File: src/rtl/rtc_bus_pkg.sv
// Shared constants for the RTC bus responder: register map and BCD wrap limits.
package rtc_bus_pkg;

    localparam logic [7:0] ADDR_CTRL = 8'h00;
    localparam logic [7:0] ADDR_SEC  = 8'h21;
    localparam logic [7:0] ADDR_MIN  = 8'h22;
    localparam logic [7:0] ADDR_HR   = 8'h23;
    localparam logic [7:0] ADDR_DAY  = 8'h24;
    localparam logic [7:0] ADDR_MON  = 8'h25;
    localparam logic [7:0] ADDR_YEAR = 8'h26;
    localparam logic [7:0] ADDR_XFER = 8'hF0;

    localparam logic [7:0] SEC_MIN  = 8'h00;
    localparam logic [7:0] SEC_MAX  = 8'h59;
    localparam logic [7:0] MIN_MIN  = 8'h00;
    localparam logic [7:0] MIN_MAX  = 8'h59;
    localparam logic [7:0] HR_MIN   = 8'h00;
    localparam logic [7:0] HR_MAX   = 8'h23;
    localparam logic [7:0] DAY_MIN  = 8'h01;
    localparam logic [7:0] DAY_MAX  = 8'h31;
    localparam logic [7:0] MON_MIN  = 8'h01;
    localparam logic [7:0] MON_MAX  = 8'h12;
    localparam logic [7:0] YEAR_MIN = 8'h00;
    localparam logic [7:0] YEAR_MAX = 8'h99;

endpackage

File: src/rtl/bcd_wrap_inc.sv
// Single BCD register increment with wrap to a minimum and carry out.
module bcd_wrap_inc (
    input  logic [7:0] value,
    input  logic [7:0] min,
    input  logic [7:0] max,
    input  logic       en,
    output logic [7:0] next,
    output logic       carry
);

    always_comb begin
        next  = value;
        carry = 1'b0;
        if (en) begin
            // Out-of-range bytes (e.g. written garbage) also fall into the wrap branch.
            if (value >= max) begin
                next  = min;
                carry = 1'b1;
            end else if (value[3:0] >= 4'd9) begin
                next = {value[7:4] + 4'd1, 4'd0};
            end else begin
                next = value + 8'd1;
            end
        end
    end

endmodule

File: src/rtl/rtc_bus_responder.sv
// Responder end of the RTC multiplexed address/data bus with a free-running BCD
// time/date block advanced once per divider period.
module rtc_bus_responder
    import rtc_bus_pkg::*;
#(
    parameter int unsigned TICK_DIV = 100000000
) (
    input  logic       CLK,
    input  logic       reset,
    input  logic       cs_n,
    input  logic       ad_n,
    input  logic       wr_n,
    input  logic       rd_n,
    input  logic [7:0] ADin,
    output logic [7:0] ADout,
    output logic       ad_oe,
    output logic       sec_tick
);

    localparam logic [31:0] DIV_LAST = 32'(TICK_DIV - 1);

    logic        ad_q, wr_q, rd_q;
    logic [7:0]  addr;
    logic        halt;
    logic [31:0] div_cnt;
    logic [7:0]  t_sec, t_min, t_hr, t_day, t_mon, t_year;
    logic [7:0]  sec_nxt, min_nxt, hr_nxt, day_nxt, mon_nxt, year_nxt;
    logic        sec_c, min_c, hr_c, day_c, mon_c, year_carry_unused;
    logic        tick, adv;
    logic        ad_rise, wr_rise, rd_active;
    logic [7:0]  rd_data;

    assign tick = (div_cnt == DIV_LAST);
    assign adv  = tick & ~halt;

    assign ad_rise   = ~ad_q & ad_n & ~cs_n;
    // rd_n must have stayed high into the wr_n release; a joint wr/rd release is a collision.
    assign wr_rise   = ~wr_q & wr_n & ~cs_n & rd_n & rd_q;
    assign rd_active = ~cs_n & ~rd_n & wr_n;

    bcd_wrap_inc u_inc_sec  (.value(t_sec),  .min(SEC_MIN),  .max(SEC_MAX),  .en(adv),   .next(sec_nxt),  .carry(sec_c));
    bcd_wrap_inc u_inc_min  (.value(t_min),  .min(MIN_MIN),  .max(MIN_MAX),  .en(sec_c), .next(min_nxt),  .carry(min_c));
    bcd_wrap_inc u_inc_hr   (.value(t_hr),   .min(HR_MIN),   .max(HR_MAX),   .en(min_c), .next(hr_nxt),   .carry(hr_c));
    bcd_wrap_inc u_inc_day  (.value(t_day),  .min(DAY_MIN),  .max(DAY_MAX),  .en(hr_c),  .next(day_nxt),  .carry(day_c));
    bcd_wrap_inc u_inc_mon  (.value(t_mon),  .min(MON_MIN),  .max(MON_MAX),  .en(day_c), .next(mon_nxt),  .carry(mon_c));
    bcd_wrap_inc u_inc_year (.value(t_year), .min(YEAR_MIN), .max(YEAR_MAX), .en(mon_c), .next(year_nxt), .carry(year_carry_unused));

    always_comb begin
        rd_data = 8'h00;
        case (addr)
            ADDR_CTRL: rd_data = {7'd0, halt};
            ADDR_SEC:  rd_data = t_sec;
            ADDR_MIN:  rd_data = t_min;
            ADDR_HR:   rd_data = t_hr;
            ADDR_DAY:  rd_data = t_day;
            ADDR_MON:  rd_data = t_mon;
            ADDR_YEAR: rd_data = t_year;
            ADDR_XFER: rd_data = 8'h00;
            default:   rd_data = 8'h00;
        endcase
    end

    always_ff @(posedge CLK) begin
        if (reset) begin
            ad_q     <= 1'b1;
            wr_q     <= 1'b1;
            rd_q     <= 1'b1;
            addr     <= 8'h00;
            halt     <= 1'b0;
            div_cnt  <= 32'd0;
            sec_tick <= 1'b0;
            t_sec    <= SEC_MIN;
            t_min    <= MIN_MIN;
            t_hr     <= HR_MIN;
            t_day    <= DAY_MIN;
            t_mon    <= MON_MIN;
            t_year   <= YEAR_MIN;
            ADout    <= 8'h00;
            ad_oe    <= 1'b0;
        end else begin
            ad_q <= ad_n;
            wr_q <= wr_n;
            rd_q <= rd_n;

            if (ad_rise)
                addr <= ADin;

            div_cnt  <= tick ? 32'd0 : div_cnt + 32'd1;
            sec_tick <= tick;

            t_sec  <= sec_nxt;
            t_min  <= min_nxt;
            t_hr   <= hr_nxt;
            t_day  <= day_nxt;
            t_mon  <= mon_nxt;
            t_year <= year_nxt;

            // Bus write overrides the tick update of the same register only.
            if (wr_rise) begin
                case (addr)
                    ADDR_CTRL: halt   <= ADin[0];
                    ADDR_SEC:  t_sec  <= ADin;
                    ADDR_MIN:  t_min  <= ADin;
                    ADDR_HR:   t_hr   <= ADin;
                    ADDR_DAY:  t_day  <= ADin;
                    ADDR_MON:  t_mon  <= ADin;
                    ADDR_YEAR: t_year <= ADin;
                    default: ;
                endcase
            end

            if (rd_active) begin
                ADout <= rd_data;
                ad_oe <= 1'b1;
            end else begin
                ad_oe <= 1'b0;
            end
        end
    end

endmodule

File: config.mk
export PLATFORM = asap7
export DESIGN_NAME = rtc_bus_responder
export DESIGN_NICKNAME = d
export VERILOG_FILES = /design/src/rtl/rtc_bus_pkg.sv /design/src/rtl/bcd_wrap_inc.sv /design/src/rtl/rtc_bus_responder.sv
export SDC_FILE = /design/constraint.sdc
export NUM_CORES = 1
export LEC_CHECK = 0
export ABC_AREA = 0
export ABC_CLOCK_PERIOD_IN_PS = 805
export BUFFER_PORTS_ARGS = -buffer_cell BUFx2_ASAP7_75t_R
export CAP_MARGIN = 0
export CORE_MARGIN = 0.75
export CORE_UTILIZATION = 35
export CORNER = BC
export DETAILED_ROUTE_END_ITERATION = 8
export HOLD_SLACK_MARGIN = 12.0
export SYNTH_ARGS = -nofsm -noshare
export SYNTH_HDL_FRONTEND = slang
export SYNTH_HIERARCHICAL = 1
export SYNTH_MINIMUM_KEEP_SIZE = 0
export SYNTH_SLANG_ARGS = --single-unit
File: constraint.sdc
# times in ps, capacitances in fF
create_clock -name CLK -period 805 [get_ports CLK]
set_input_delay 161 -clock CLK [delete_from_list [all_inputs] [get_ports CLK]]
set_output_delay 161 -clock CLK [all_outputs]
set_load 0.5 [all_outputs]
# Yosys cells after proc, flatten, opt, wreduce, memory -nomap -nowiden
# Index checks and enable logic that the tools add are counted.
[op_classes]
addsub = 13
bitwise_logic = 14
n_reduce_logical = 3
muxes = 42
magnitude_cmp = 12
n_eq_ne = 7
[op_table]
columns = ["op", "count"]
rows = [
  ["$mux W8", 30],
  ["$pmux W8 S7", 1],
  ["$add A8 B1 Y8 const B", 6],
  ["$eq A8 B6 Y1 const B", 6],
  ["$add A32 B1 Y32 const B", 1],
  ["$eq A32 B27 Y1 const B", 1],
  ["$add A4 B1 Y4 const B", 6],
  ["$ge A4 B4 Y1 const B", 6],
  ["$ge A8 B6 Y1 const B", 2],
  ["$ge A8 B7 Y1 const B", 2],
  ["$mux W1", 11],
  ["$and A1 B1 Y1", 9],
  ["$ge A8 B5 Y1 const B", 1],
  ["$ge A8 B8 Y1 const B", 1],
  ["$logic_not A8 Y1", 1],
  ["$not A1 Y1", 5],
  ["$reduce_and A2 Y1", 1],
  ["$reduce_or A2 Y1", 1],
]
[totals]
wordCells = 106
inputBits = 14
ff_bits = 102
out_inout_bits = 10

# Depth between registers and ports, before layout
# Gate-level depths: netlist of run 1.
[logic_depth]
ltp_word = 10
mapped_depth = 27
ltp_nobuf = 17

# Cells and area by module
# Netlist of run 1, hierarchy kept.
[modules_own_cells]
columns = ["module", "cells_per_inst", "instances", "seq_area_each_um2", "area_per_inst_um2"]
rows = [
  ["rtc_bus_responder", 570, 1, 29.743, 73.002],
  ["bcd_wrap_inc", 87, 6, 0.000, 9.215],
]

# Worst setup path after synthesis of run 1
# No wires, ideal clock.
[synth_timing]
path_kind = "flip-flop to flip-flop"
from = "register div_cnt[0]"
to = "register t_year[1]"
path_slack_ps = 212.2
setup_time_ps = 15.1
t_arrival_ps = 577.7
stages_incl_launch_ff = 27
path_buffers = 13
period_less_slack_ps = 592.8
t_required_ps = 789.9
cell_sequence = "DFFHQNx1 -> OR5x1 -> BUFx6f -> OR3x2 -> NOR2x2 -> AND3x1 -> BUFx2 -> BUFx2 -> AND2x2 -> BUFx2 -> BUFx2 -> AND2x2 -> BUFx2 -> BUFx2 -> AND2x2 -> BUFx2 -> BUFx2 -> AND2x2 -> BUFx2 -> BUFx2 -> AND2x2 -> BUFx2 -> BUFx2 -> AND4x2 -> AO221x1 -> AND2x2 -> OA21x2"
[synth_via]
elab_chain_cells = 10
[synth_rtl]
columns = ["element", "line", "source"]
rows = [
  ["start, declared", "rtc_bus_responder.sv:25", "logic [31:0] div_cnt;"],
  ["start signal, assigned", "rtc_bus_responder.sv:88", "div_cnt <= tick ? 32'd0 : div_cnt + 32'd1;"],
  ["$eq A32 B27 Y1 *", "rtc_bus_responder.sv:33", "assign tick = (div_cnt == DIV_LAST);"],
  ["$and A1 B1 Y1 *", "rtc_bus_responder.sv:34", "assign adv = tick & ~halt;"],
  ["via adv", "rtc_bus_responder.sv:29", "logic tick, adv;"],
  ["$mux W1 *", "bcd_wrap_inc.sv:14", "if (en) begin"],
  ["via sec_c", "rtc_bus_responder.sv:28", "logic sec_c, min_c, hr_c, day_c, mon_c, year_carry_unused;"],
  ["$mux W1 *", "bcd_wrap_inc.sv:14", ""],
  ["via min_c", "rtc_bus_responder.sv:28", ""],
  ["$mux W1 *", "bcd_wrap_inc.sv:14", ""],
  ["via hr_c", "rtc_bus_responder.sv:28", ""],
  ["$mux W1 *", "bcd_wrap_inc.sv:14", ""],
  ["via day_c", "rtc_bus_responder.sv:28", ""],
  ["$mux W1 *", "bcd_wrap_inc.sv:14", ""],
  ["via mon_c", "rtc_bus_responder.sv:28", ""],
  ["$mux W8 *", "bcd_wrap_inc.sv:14", ""],
  ["via year_nxt[1]", "rtc_bus_responder.sv:27", "logic [7:0] sec_nxt, min_nxt, hr_nxt, day_nxt, mon_nxt, year_nxt;"],
  ["$mux W8", "rtc_bus_responder.sv:100", "case (addr)"],
  ["$mux W8 *", "rtc_bus_responder.sv:99", "if (wr_rise) begin"],
  ["end signal, assigned", "rtc_bus_responder.sv:96", "t_year <= year_nxt;"],
  ["end signal, assigned", "rtc_bus_responder.sv:107", "ADDR_YEAR: t_year <= ADin;"],
  ["end, declared", "rtc_bus_responder.sv:26", "logic [7:0] t_sec, t_min, t_hr, t_day, t_mon, t_year;"],
]
# The timed path passes the listed nets; every way through them passes the cells marked *.
# A chain may end at the register's enable or synchronous reset.

# Worst setup path in the final report of run 1
[layout_timing]
from = "register div_cnt[0]"
to = "register t_year[4]"
# Same word-level chain as after synthesis.

==> results.txt, run 1 <==
TritonCTS built the clock tree. Counting instances, the worst hold path has a depth of 1. STA classifies the critical path endpoint as a flip-flop. The worst setup path is launched from a flip-flop. The tightest min-delay check is of the flip-flop to flip-flop type. The netlist area before placement came out at 128 µm². The proportion of power drawn by combinational gates is 13.7%. The fraction of power consumed by sequential logic came out at 49.1%. The final instance count without filler cells is 1395. The maximum single-stage delay on the critical path came out at 55 ps. The first global-routing pass estimated 4300 µm of wire. The routed wirelength normalized by instance count is 1.96 µm.

The clock drives 102 sinks. The Yosys warning count came out at 38. The number of placed instances, taps included, is 1379. The beginning of the worst hold path is div_cnt[27]$_SDFF_PP0_.

The depth of the critical timing path with buffers and inverters included is 15. In this run, CTS created clock tree buffers numbering 9. The via count of the routed design came out at 9912. The signal on the critical path passes through OR5x1, OR3x2, NOR2x2, AND3x1, AND2x2, AND2x2, AND2x2, AND2x2, AND2x2, INVx1, AO22x1, AO31x2, OR3x1, AND2x2, OA21x2. The reported max-cap violation count is 0. Setup violations remaining at the end of the flow were counted as 0. Across the VDD grid, the largest voltage drop is 1.33 mV. Setup repair after global routing left no endpoint under its margin.

The cell-internal power is 0.294 mW. The data arrival at the endpoint of the critical path is 586 ps. The power per cell area is 2840 nW/µm². The number of global-route vias before repair came to 8631.

The leakage power total came out at 95.6 nW. The final layout contains 1264 nets. The number of nets still failing antenna checks after routing is 0. The number of post-CTS setup repair buffers came out at 0.

The initial utilization of the core area, before any placement, comes to 35.5%. The overall die width is 20.6 µm. The required time reported for the critical path endpoint came out at 856 ps. The routability-driven placement congestion ratio came out at 0.577. Summed over all failing endpoints, the final setup total negative slack is 0 ps.

Dividing the final minimum period by the clock period gives 66.4%. The setup slack on the worst flop-to-flop path is 271 ps. In this design, the critical path's most frequently occurring cell is AND2x2_ASAP7_75t_R. The total count of max-transition violations in the final report is 0.

The hold buffer count at CTS is 0. The total congestion overflow is 0. The critical register-to-register path startpoint is div_cnt[0]$_SDFF_PP0_. The per-instance average area after synthesis is 0.118 µm².

The worst hold endpoint is div_cnt[27]$_SDFF_PP0_. The largest fanout on the critical path is 19. The total core area came out at 361 µm². On the critical path, the stage with the largest delay is an instance of OR5x1_ASAP7_75t_R.

The number of H-tree levels came out at 3. The largest net degree at the start of global routing came out at 48. The maximum frequency from static timing analysis came out at 1.87 GHz. The kind of cell with the highest combined delay on the critical path is simple AND/OR/NAND/NOR gates. The post-detailed-placement half-perimeter wirelength is 2080 µm. The clock slew at the register clock pins of the worst setup and hold paths came out at 24 ps. After layout, the minimum clock period comes to 534 ps.

The total power draw came out at 0.401 mW. The I/O pin count came out at 24. The height of the chip came out at 20.6 µm.

The number of core rows came out at 70. 0 antenna diodes ended up in the layout. The number of DRC markers in iteration 0 came out at 299. The pre-antenna-repair detailed-routing pass consisted of 5 iterations. The switching part of the total power is 26.7%.

The worst clock skew on the final layout is 6.15 ps. The synthesized instance count came out at 1091. The count of unresolved DRC violations after routing is 0. The post-detailed-routing wire length came out at 2730 µm. Together, buffers and inverters on the worst path number 1. Compared with the post-synthesis result, the final layout area differs by 10.4%. The ratio of routed vias to standard cells is 7.11. The flow ran to the end, and the final reports show no timing, DRC or antenna violations.

The total routing usage reported by global routing came out at 7.59%. The overall die area came out at 426 µm². The clock insertion delay at the later pin of the skew report came out at 53 ps. The post-layout utilization of the core is 39.2%. Of the total power, the clock network draws 37.2%. The slew at the pin closest to its max-slew limit is 112 ps. The class of the most critical setup path is flip-flop to flip-flop. The number of failing hold endpoints at the final stage came to 0. The worst relative slew slack came out at 65.0%. The total net switching power came out at 0.107 mW.

In this run the tool buffered the top-level ports with 23 buffer cells. The layout cell share with drive strength beyond 1 is 40.1%. CTS placed an instance of BUFx4_ASAP7_75t_R at the clock tree root. The number of resized instances in the post-cts repair step is 0. The clock passes through at most 2 buffers.

The layout has 1885 filler cells. The destination of the worst register-to-register timing path is t_year[4]$_SDFF_PP0_. The minimum hold slack came out at 44.1 ps. The length in cells of the worst reg-to-reg path is 15.
[per-layer routing]
metal / routed length, µm / part of all wire, % / GRT usage (%) / vias up
M5: 26 / 0.95 / 0.907 / 0
M4: 165 / 6.0 / 0.871 / 41
M6: 0 / 0 / 0 / 0
M2: 1220 / 45 / 19.9 / 5368
M1: - / - / - / 4068
M3: 1320 / 48 / 15.0 / 435
M7: 0 / 0 / 0 / -
[through the flow]
| stage | area (µm²) | worst slack [ps] |
|---|---|---|
| final | 141 | 271 |
| after global routing | 141 | 251 |
| after CTS | 141 | 273 |
| after detailed placement | 138 | 268 |
| after global placement | 138 | 272 |
| after floorplan | 135 | 213 |
[worst max-delay path by stage]
stage / from / end / slack, ps
3_3_place_gp: div_cnt[0]$_SDFF_PP0_ / t_year[4]$_SDFF_PP0_ / 272
3_5_place_dp: div_cnt[0]$_SDFF_PP0_ / t_year[4]$_SDFF_PP0_ / 268
5_1_grt: div_cnt[0]$_SDFF_PP0_ / t_year[4]$_SDFF_PP0_ / 251
6_report: div_cnt[0]$_SDFF_PP0_ / t_year[4]$_SDFF_PP0_ / 271
4_1_cts: div_cnt[0]$_SDFF_PP0_ / t_year[4]$_SDFF_PP0_ / 273
2_1_floorplan: div_cnt[0]$_SDFF_PP0_ / t_year[1]$_SDFF_PP0_ / 213
[state kept, by name, summed over array words and instances (netlist names)]
name	count
t_hr	8
ADout	8
t_sec	8
sec_tick	1
rd_q	1
t_year	8
ad_q	1
wr_q	1
t_mon	8
addr	8
div_cnt	32
halt	1
t_day	8
t_min	8
ad_oe	1
[area by class of cell]
cell class	count	area, µm²	area share, %
Multi-Input combinational cell	804	89.0	62.9
Sequential cell	102	29.7	21.0
Tie cell	162	7.09	5.01
Inverter	146	6.40	4.52
Tap cell	140	4.08	2.89
Clock buffer	13	2.14	1.51
Timing Repair Buffer	25	2.03	1.43
Clock inverter	3	1.05	0.742
[power by group through the flow]
stage          combinational, mW  clock [mW]  sequential (mW)
5_1_grt                   0.0582       0.155            0.197
6_report                  0.0551       0.149            0.197
3_5_place_dp              0.0546           0            0.205
4_1_cts                   0.0547       0.151            0.197
3_3_place_gp              0.0539           0            0.205
2_1_floorplan             0.0476           0            0.204
[layout by cell type, fill, tap and decap left out, types with 6 or more instances in the layout]
master	instances
DFFHQNx1_ASAP7_75t_R	102
XOR2x2_ASAP7_75t_R	26
AND2x4_ASAP7_75t_R	7
NAND2x1_ASAP7_75t_R	42
AO31x2_ASAP7_75t_R	6
AO32x1_ASAP7_75t_R	18
XNOR2x2_ASAP7_75t_R	12
AND3x1_ASAP7_75t_R	42
XNOR2x1_ASAP7_75t_R	12
AOI221x1_ASAP7_75t_R	18
OR3x1_ASAP7_75t_R	51
NOR3x1_ASAP7_75t_R	6
OR4x1_ASAP7_75t_R	14
BUFx2_ASAP7_75t_R	23
OAI21x1_ASAP7_75t_R	8
AO221x2_ASAP7_75t_R	18
AND5x1_ASAP7_75t_R	14
MAJx2_ASAP7_75t_R	6
AND2x2_ASAP7_75t_R	189
INVx1_ASAP7_75t_R	145
NOR2x1_ASAP7_75t_R	10
AO221x1_ASAP7_75t_R	18
OA211x2_ASAP7_75t_R	55
OR2x2_ASAP7_75t_R	18
TIEHIx1_ASAP7_75t_R	42
OA33x2_ASAP7_75t_R	7
OAI22x1_ASAP7_75t_R	12
AO21x1_ASAP7_75t_R	39
AND4x2_ASAP7_75t_R	18
AO22x1_ASAP7_75t_R	18
AND3x2_ASAP7_75t_R	13
OA21x2_ASAP7_75t_R	68
OA22x2_ASAP7_75t_R	14
AND4x1_ASAP7_75t_R	10
TIELOx1_ASAP7_75t_R	120
BUFx4_ASAP7_75t_R	9
No activity file was read; power rests on OpenSTA's default activity.
==> run 2, diff against run 1 <==
--- a/config.mk
+++ b/config.mk
@@ -6,7 +6,7 @@
 export NUM_CORES = 1
 export LEC_CHECK = 0
 export ABC_AREA = 0
-export ABC_CLOCK_PERIOD_IN_PS = 805
+export ABC_CLOCK_PERIOD_IN_PS = 534
 export BUFFER_PORTS_ARGS = -buffer_cell BUFx2_ASAP7_75t_R
 export CAP_MARGIN = 0
 export CORE_MARGIN = 0.75
==> constraint.sdc (replaced) <==
# times in ps, capacitances in fF
create_clock -name CLK -period 534 [get_ports CLK]
set_input_delay 106.8 -clock CLK [delete_from_list [all_inputs] [get_ports CLK]]
set_output_delay 106.8 -clock CLK [all_outputs]
set_load 0.5 [all_outputs]
==> results.txt, run 2 (same netlist as run 1, synthesis figures left out) <==
Setup repair after global routing left no endpoint under its margin. The number of nets in the layout came out at 1265. After layout, the worst path uses 93.8% of the clock period. The register with the most flip-flops in the final layout is div_cnt. The most critical setup path has its startpoint at t_sec[6]$_SDFF_PP0_. The total core area came out at 361 µm².

The number of H-tree levels is 3. The first routing iteration left 276 violations. The slew at the pin closest to its max-slew limit came out at 150 ps. After clock tree synthesis, the clock-pin slew on the worst setup and hold paths is 28 ps. The total routing usage reported by global routing came out at 7.53%. Data on the critical path is required at its endpoint by 579 ps. The total count of max-transition violations in the final report came out at 0. The number of antenna diodes in the final layout is 0. The clock period minus worst slack came out at 501 ps. The routability-driven placement congestion ratio is 0.576. Overall power consumption after layout is estimated at 0.588 mW. Entering global routing, the biggest net connects 42 pins. The first TritonRoute pass finished after 4 iterations. The cell that appears most often on the critical path is AND2x2_ASAP7_75t_R. The kind of path behind the tightest hold check is flip-flop to flip-flop. STA classifies the critical path endpoint as a flip-flop. Buffers inserted during clock tree synthesis total 9. The reported max-cap violation count came out at 0. The initial core utilization is 35.5%. The longest clock path from root to sink contains 2 buffers. Buffers added to address setup during post-CTS repair amount to 0.

Cells with a size suffix above 1 make up 40.2% of the layout. The destination of the worst register-to-register timing path is t_year[4]$_SDFF_PP0_. The overall die width is 20.6 µm.

The startpoint identified for the worst register-to-register timing path is t_sec[6]$_SDFF_PP0_. The post-detailed-routing wire length is 2700 µm. The ratio of routed vias to standard cells came out at 7.06. The worst-case IR drop observed on VDD is 1.74 mV. STA classifies the critical path startpoint as a flip-flop.

The number of nets still failing antenna checks after routing came out at 0. The buffer cell driving the clock tree root is BUFx4_ASAP7_75t_R. The routed wirelength normalized by instance count is 1.93 µm. Leaving out fill and tap cells, the most frequent cell in the layout is AND2x2_ASAP7_75t_R. The clock insertion delay at the later pin of the skew report came out at 54 ps. For this design, the slowest cell found on the critical path is DFFHQNx1_ASAP7_75t_R. The number of resized instances in the post-cts repair step is 0. The setup slack on the worst flop-to-flop path is 33 ps. The worst clock skew on the final layout came out at 5.83 ps. The number of flip-flops in the largest register came out at 32. The post-detailed-placement half-perimeter wirelength is 2060 µm. Static timing analysis puts the maximum clock frequency at 2.00 GHz. The maximum single-stage delay on the critical path came out at 42 ps. The height of the chip came out at 20.6 µm. The data arrival at the endpoint of the critical path is 546 ps.

Setup violations remaining at the end of the flow were counted as 0. The worst setup path is of the flip-flop to flip-flop kind. The I/O pin count is 24. For this design the ratio of total power to cell area is 4140 nW/µm². The via count of the routed design came out at 9851. The count of port buffers added during placement came out at 23. The worst relative slew slack came out at 53.1%.

The largest fanout on the critical path came out at 19. After detailed routing, the number of remaining DRC violations is 0. The global-route wire length before repair came out at 4270 µm.

The critical path ends at t_year[4]$_SDFF_PP0_. The summed negative setup slack over all endpoints came out at 0 ps. The hold buffer count at CTS came out at 0. The leakage power total is 95.3 nW. For this run the aggregate overflow at the end of global routing stands at 0. The initialized floorplan defines 70 standard-cell rows. The CTS sink count is 102.

The top cell types in the final layout, fill and taps aside, are AND2x2_ASAP7_75t_R, INVx1_ASAP7_75t_R, TIELOx1_ASAP7_75t_R. The number of failing hold endpoints at the final stage is 0. The number of global-route vias before repair is 8626. The run finished with clean final reports.

The critical path goes through INVx1, XNOR2x1, OA211x2, NAND2x1, INVx1, AO21x1, AND2x2, AND2x2, AND2x2, AND2x2, AND2x2, INVx2, AO22x1, AO31x2, OR3x1, AND2x2, OA21x2. The overall die area is 426 µm². The CTS tree is done. The layout overhead on the synthesized area is 10.7%. The length in cells of the worst reg-to-reg path is 17. The filler cell count in the final layout is 1836.
run 2: cell types whose count changed in the layout (fill, tap and decap cells not counted), sizes merged:
cell | previous run | this run
BUF | 38 | 36
CKINVDC | 3 | 6
run 2: layout make-up:
| cell class | instances | area, µm² | area share, % |
|---|---|---|---|
| inverter | 146 | 6.42 | 4.52 |
| sequential | 102 | 29.7 | 21.0 |
| tap | 140 | 4.08 | 2.88 |
| tie | 162 | 7.09 | 4.99 |
| clock inverter | 6 | 2.19 | 1.54 |
| clock buffer | 10 | 1.36 | 0.956 |
| timing repair buffer | 26 | 2.06 | 1.45 |
| multi-input combinational | 804 | 89.0 | 62.7 |
run 2: routing by layer:
metal / share of wire [%] / routed length, µm / vias to the layer above / GRT usage [%]
M7: 0 / 0 / - / 0
M6: 0 / 0 / 0 / 0
M5: 0.89 / 24 / 0 / 0.907
M4: 6.5 / 175 / 31 / 1.04
M3: 48 / 1300 / 433 / 14.8
M2: 45 / 1200 / 5313 / 19.6
M1: - / - / 4074 / -
run 2: how the worst min path moves through the flow:
stage,start,to,slack [ps],cells past startpoint
6_report,ADout[0]$_SDFFE_PP0P_,ADout[0]$_SDFFE_PP0P_,44,1
5_1_grt,div_cnt[27]$_SDFF_PP0_,div_cnt[27]$_SDFF_PP0_,46,1
4_1_cts,div_cnt[27]$_SDFF_PP0_,div_cnt[27]$_SDFF_PP0_,45,1
3_5_place_dp,ADout[0]$_SDFFE_PP0P_,ADout[0]$_SDFFE_PP0P_,42,1
3_3_place_gp,ADout[0]$_SDFFE_PP0P_,ADout[0]$_SDFFE_PP0P_,42,1
2_1_floorplan,ADout[0]$_SDFFE_PP0P_,ADout[0]$_SDFFE_PP0P_,41,1
run 2: worst max-delay path, delay by kind of cell, from the launching register on:
family	cells	cell delay [ps]
simple gates	8	242
compound gates	5	115
buf+inv	3	58
flops	1	42
xor+xnor	1	19
run 2: per-stage QoR:
stage          instances  cell area (µm²)  hold WS [ps]  worst slack, ps  utilization (%)
2_1_floorplan       1251              136          40.6             3.03                -
3_3_place_gp        1379              138          42.3             42.1             38.3
3_5_place_dp        1380              138          42.4             38.6             38.3
4_1_cts             1396              142          44.6             38.8             39.3
5_1_grt             1396              142          46.2             12.5             39.3
6_report            1396              142          44.5             33.0             39.3
run 2: report_power, final:
| group | leakage [nW] | switching, mW | internal, mW |
|---|---|---|---|
| registers | 16.6 | 0.00476 | 0.292 |
| logic | 76.8 | 0.0454 | 0.0370 |
| clock network | 1.90 | 0.127 | 0.0816 |
| total | 95.3 | 0.177 | 0.410 |
==> run 3, diff against run 2 <==
--- a/config.mk
+++ b/config.mk
@@ -9,11 +9,14 @@
 export ABC_CLOCK_PERIOD_IN_PS = 534
 export BUFFER_PORTS_ARGS = -buffer_cell BUFx2_ASAP7_75t_R
 export CAP_MARGIN = 0
+export CELL_PAD_IN_SITES_DETAIL_PLACEMENT = 1
+export CELL_PAD_IN_SITES_GLOBAL_PLACEMENT = 1
 export CORE_MARGIN = 0.75
 export CORE_UTILIZATION = 35
 export CORNER = BC
 export DETAILED_ROUTE_END_ITERATION = 8
 export HOLD_SLACK_MARGIN = 12.0
+export PLACE_DENSITY_LB_ADDON = 0.1
 export SYNTH_ARGS = -nofsm -noshare
 export SYNTH_HDL_FRONTEND = slang
 export SYNTH_HIERARCHICAL = 1
==> results.txt, run 3 (same netlist as run 1, synthesis figures left out) <==
The global-route wire length before repair came out at 4740 µm. The worst hold endpoint is div_cnt[27]$_SDFF_PP0_. In this run the remaining antenna-violating nets after routing total 0. The signal on the critical path passes through INVx1, XNOR2x1, OA211x2, NAND2x1, INVx1, AO21x1, AND2x2, AND2x2, AND2x2, AND2x2, AND2x2, INVx2, AO22x1, AO31x2, OR3x1, AND2x2, OA21x2. The clock slew at the register clock pins of the worst setup and hold paths came out at 24 ps. The hold buffer count at CTS came out at 0. The cell family contributing the most delay on the critical path is simple AND/OR/NAND/NOR gates. Among all stages on the critical path, the largest delay is contributed by DFFHQNx1_ASAP7_75t_R. The total congestion overflow came out at 0. The initial core utilization came out at 35.5%. The I/O pin count came out at 24. The post-detailed-routing wire length came out at 3030 µm. The post-detailed-placement half-perimeter wirelength came out at 2320 µm. The detailed router finished its first iteration with 269 violations.

The largest fanout on the critical path came out at 19. Tracing the worst setup path back leads to its startpoint at t_sec[6]$_SDFF_PP0_. The largest register by flop count is div_cnt. The number of global-route vias before repair was 9140.

The startpoint identified for the worst register-to-register timing path is t_sec[6]$_SDFF_PP0_. The post-route fraction of the period consumed by the critical path is 85.3%. Clock skew on the completed layout was measured at 5.32 ps. Across the VDD grid, the largest voltage drop is 1.44 mV. The largest net degree at the start of global routing is 69.

The overall die area is 426 µm². The number of buffers between clock root and the deepest sink came out at 2. The worst setup path is launched from a flip-flop. Together, buffers and inverters on the worst path number 3. The maximum single-stage delay on the critical path came out at 42 ps. Max-cap violations in this run came to 0. The count of unresolved DRC violations after routing is 0. The number of resized instances in the post-cts repair step is 0. After floorplanning, the core was sized to cover 361 µm².

For this run, the share of the core covered by cells in the final layout is 38.9%. Setup repair after global routing left no endpoint under its margin. The number of nets in the layout came out at 1267. The worst pin sits at a relative slew slack of 44.0%. Along the worst hold path, the cell count comes to 1. The total placed instance area came out at 139 µm². The cell sitting at the root of the clock tree is a BUFx4_ASAP7_75t_R. The number of antenna diodes came out at 0. The routed wirelength normalized by instance count came out at 2.16 µm. The min-delay analysis places its worst path in the category flip-flop to flip-flop. For flop-to-flop paths, the worst setup slack is 79 ps. Relative to the synthesized area, the layout overhead comes to 9.51%.

With fillers left out, the area of the finished cells amounts to 140 µm². The run finished with clean final reports. The count of buffers added on input and output ports is 23. The leakage power total came out at 94.9 nW.

The setup violation total in the final timing report is 0. The CTS sink count came out at 102. In the layout the commonest cells are AND2x2_ASAP7_75t_R, INVx1_ASAP7_75t_R, TIELOx1_ASAP7_75t_R. The total routing usage reported by global routing came out at 8.50%. In this run, CTS created clock tree buffers numbering 9. In the final timing run, aggregate negative setup slack is 0 ps. At the later pin of the worst-skew pair, clock insertion delay measures 52 ps. The number of core rows came out at 70. The destination of the worst register-to-register timing path is t_year[4]$_SDFF_PP0_. Measured along the y axis, the die boundary spans 20.6 µm.

The smallest clock period supported by the final layout is computed as 455 ps. The length in cells of the worst reg-to-reg path is 17. The worst setup path is captured at a flip-flop.

The routed layout has 9931 vias. The number of failing hold endpoints at the final stage came out at 0. The total count of max-transition violations in the final report came to 0. The congestion estimate from routability-driven global placement came to 0.561. Data on the critical path is required at its endpoint by 578 ps. Data on the critical path arrives at its endpoint at 499 ps. The layout cell share with drive strength beyond 1 is 40.3%. The number of H-tree levels is 3.

Derived from the worst setup path, the maximum achievable clock frequency is 2.20 GHz. The most prevalent standard cell on the critical path is AND2x2_ASAP7_75t_R. The critical path in this run is classified as flip-flop to flip-flop. The slew at the pin closest to its max-slew limit is 179 ps. The library cell used most frequently in the layout, excluding fill and tap cells, is AND2x2_ASAP7_75t_R.

The power per cell area came out at 3890 nW/µm². The detailed-routing iteration count for the pre-antenna-repair pass came out at 4. The ratio of routed vias to standard cells is 7.10. After filler insertion, the fill cell instance count of the layout stands at 2421.

TritonCTS built the clock tree. The worst hold path begins at div_cnt[27]$_SDFF_PP0_. The number of post-CTS setup repair buffers came out at 0.

The number of flip-flops in the largest register is 32. The overall die width is 20.6 µm.
[run 3: layout make-up]
type	instances	area (µm²)	share of cell area (%)
sequential	102	29.7	21.2
tie	162	7.09	5.05
tap	140	4.08	2.91
clock inverter	6	0.875	0.623
clock buffer	10	0.991	0.706
inverter	146	6.42	4.57
multi-input combinational	804	89.0	63.4
timing repair buffer	28	2.23	1.59
[run 3: metrics by stage]
stage,hold WS [ps],cells,setup WS [ps],power (mW)
2_1_floorplan,40.6,1251,3.03,0.379
3_3_place_gp,43.2,1381,84.8,0.391
3_5_place_dp,43.3,1382,80.9,0.391
4_1_cts,44.2,1398,82.4,0.549
5_1_grt,45.2,1398,63.6,0.562
6_report,44.2,1398,78.7,0.546
[run 3: metal layers]
metal	track usage, %	part of all wire (%)	routed length [µm]	vias up
M7	0	0	0	-
M6	0	0	0	0
M5	0.982	0.76	23	0
M4	0.935	3.7	112	28
M3	16.4	46	1400	244
M2	22.8	49	1490	5585
M1	-	-	-	4074
[run 3: power by group]
part           switching (mW)  total, mW  leakage [nW]  internal, mW
logic                  0.0463     0.0836          77.0        0.0371
registers             0.00489      0.297          16.6         0.292
clock network           0.112      0.166          1.27        0.0537
[run 3: how the worst max path moves through the flow]
| stage | slack [ps] | endpoint | cells after the start |
|---|---|---|---|
| floorplan | 3 | t_year[1]$_SDFF_PP0_ | 26 |
| global placement | 85 | t_year[4]$_SDFF_PP0_ | 17 |
| detailed placement | 81 | t_year[4]$_SDFF_PP0_ | 17 |
| CTS | 82 | t_year[4]$_SDFF_PP0_ | 17 |
| global route | 64 | t_year[4]$_SDFF_PP0_ | 17 |
| finish | 79 | t_year[4]$_SDFF_PP0_ | 17 |
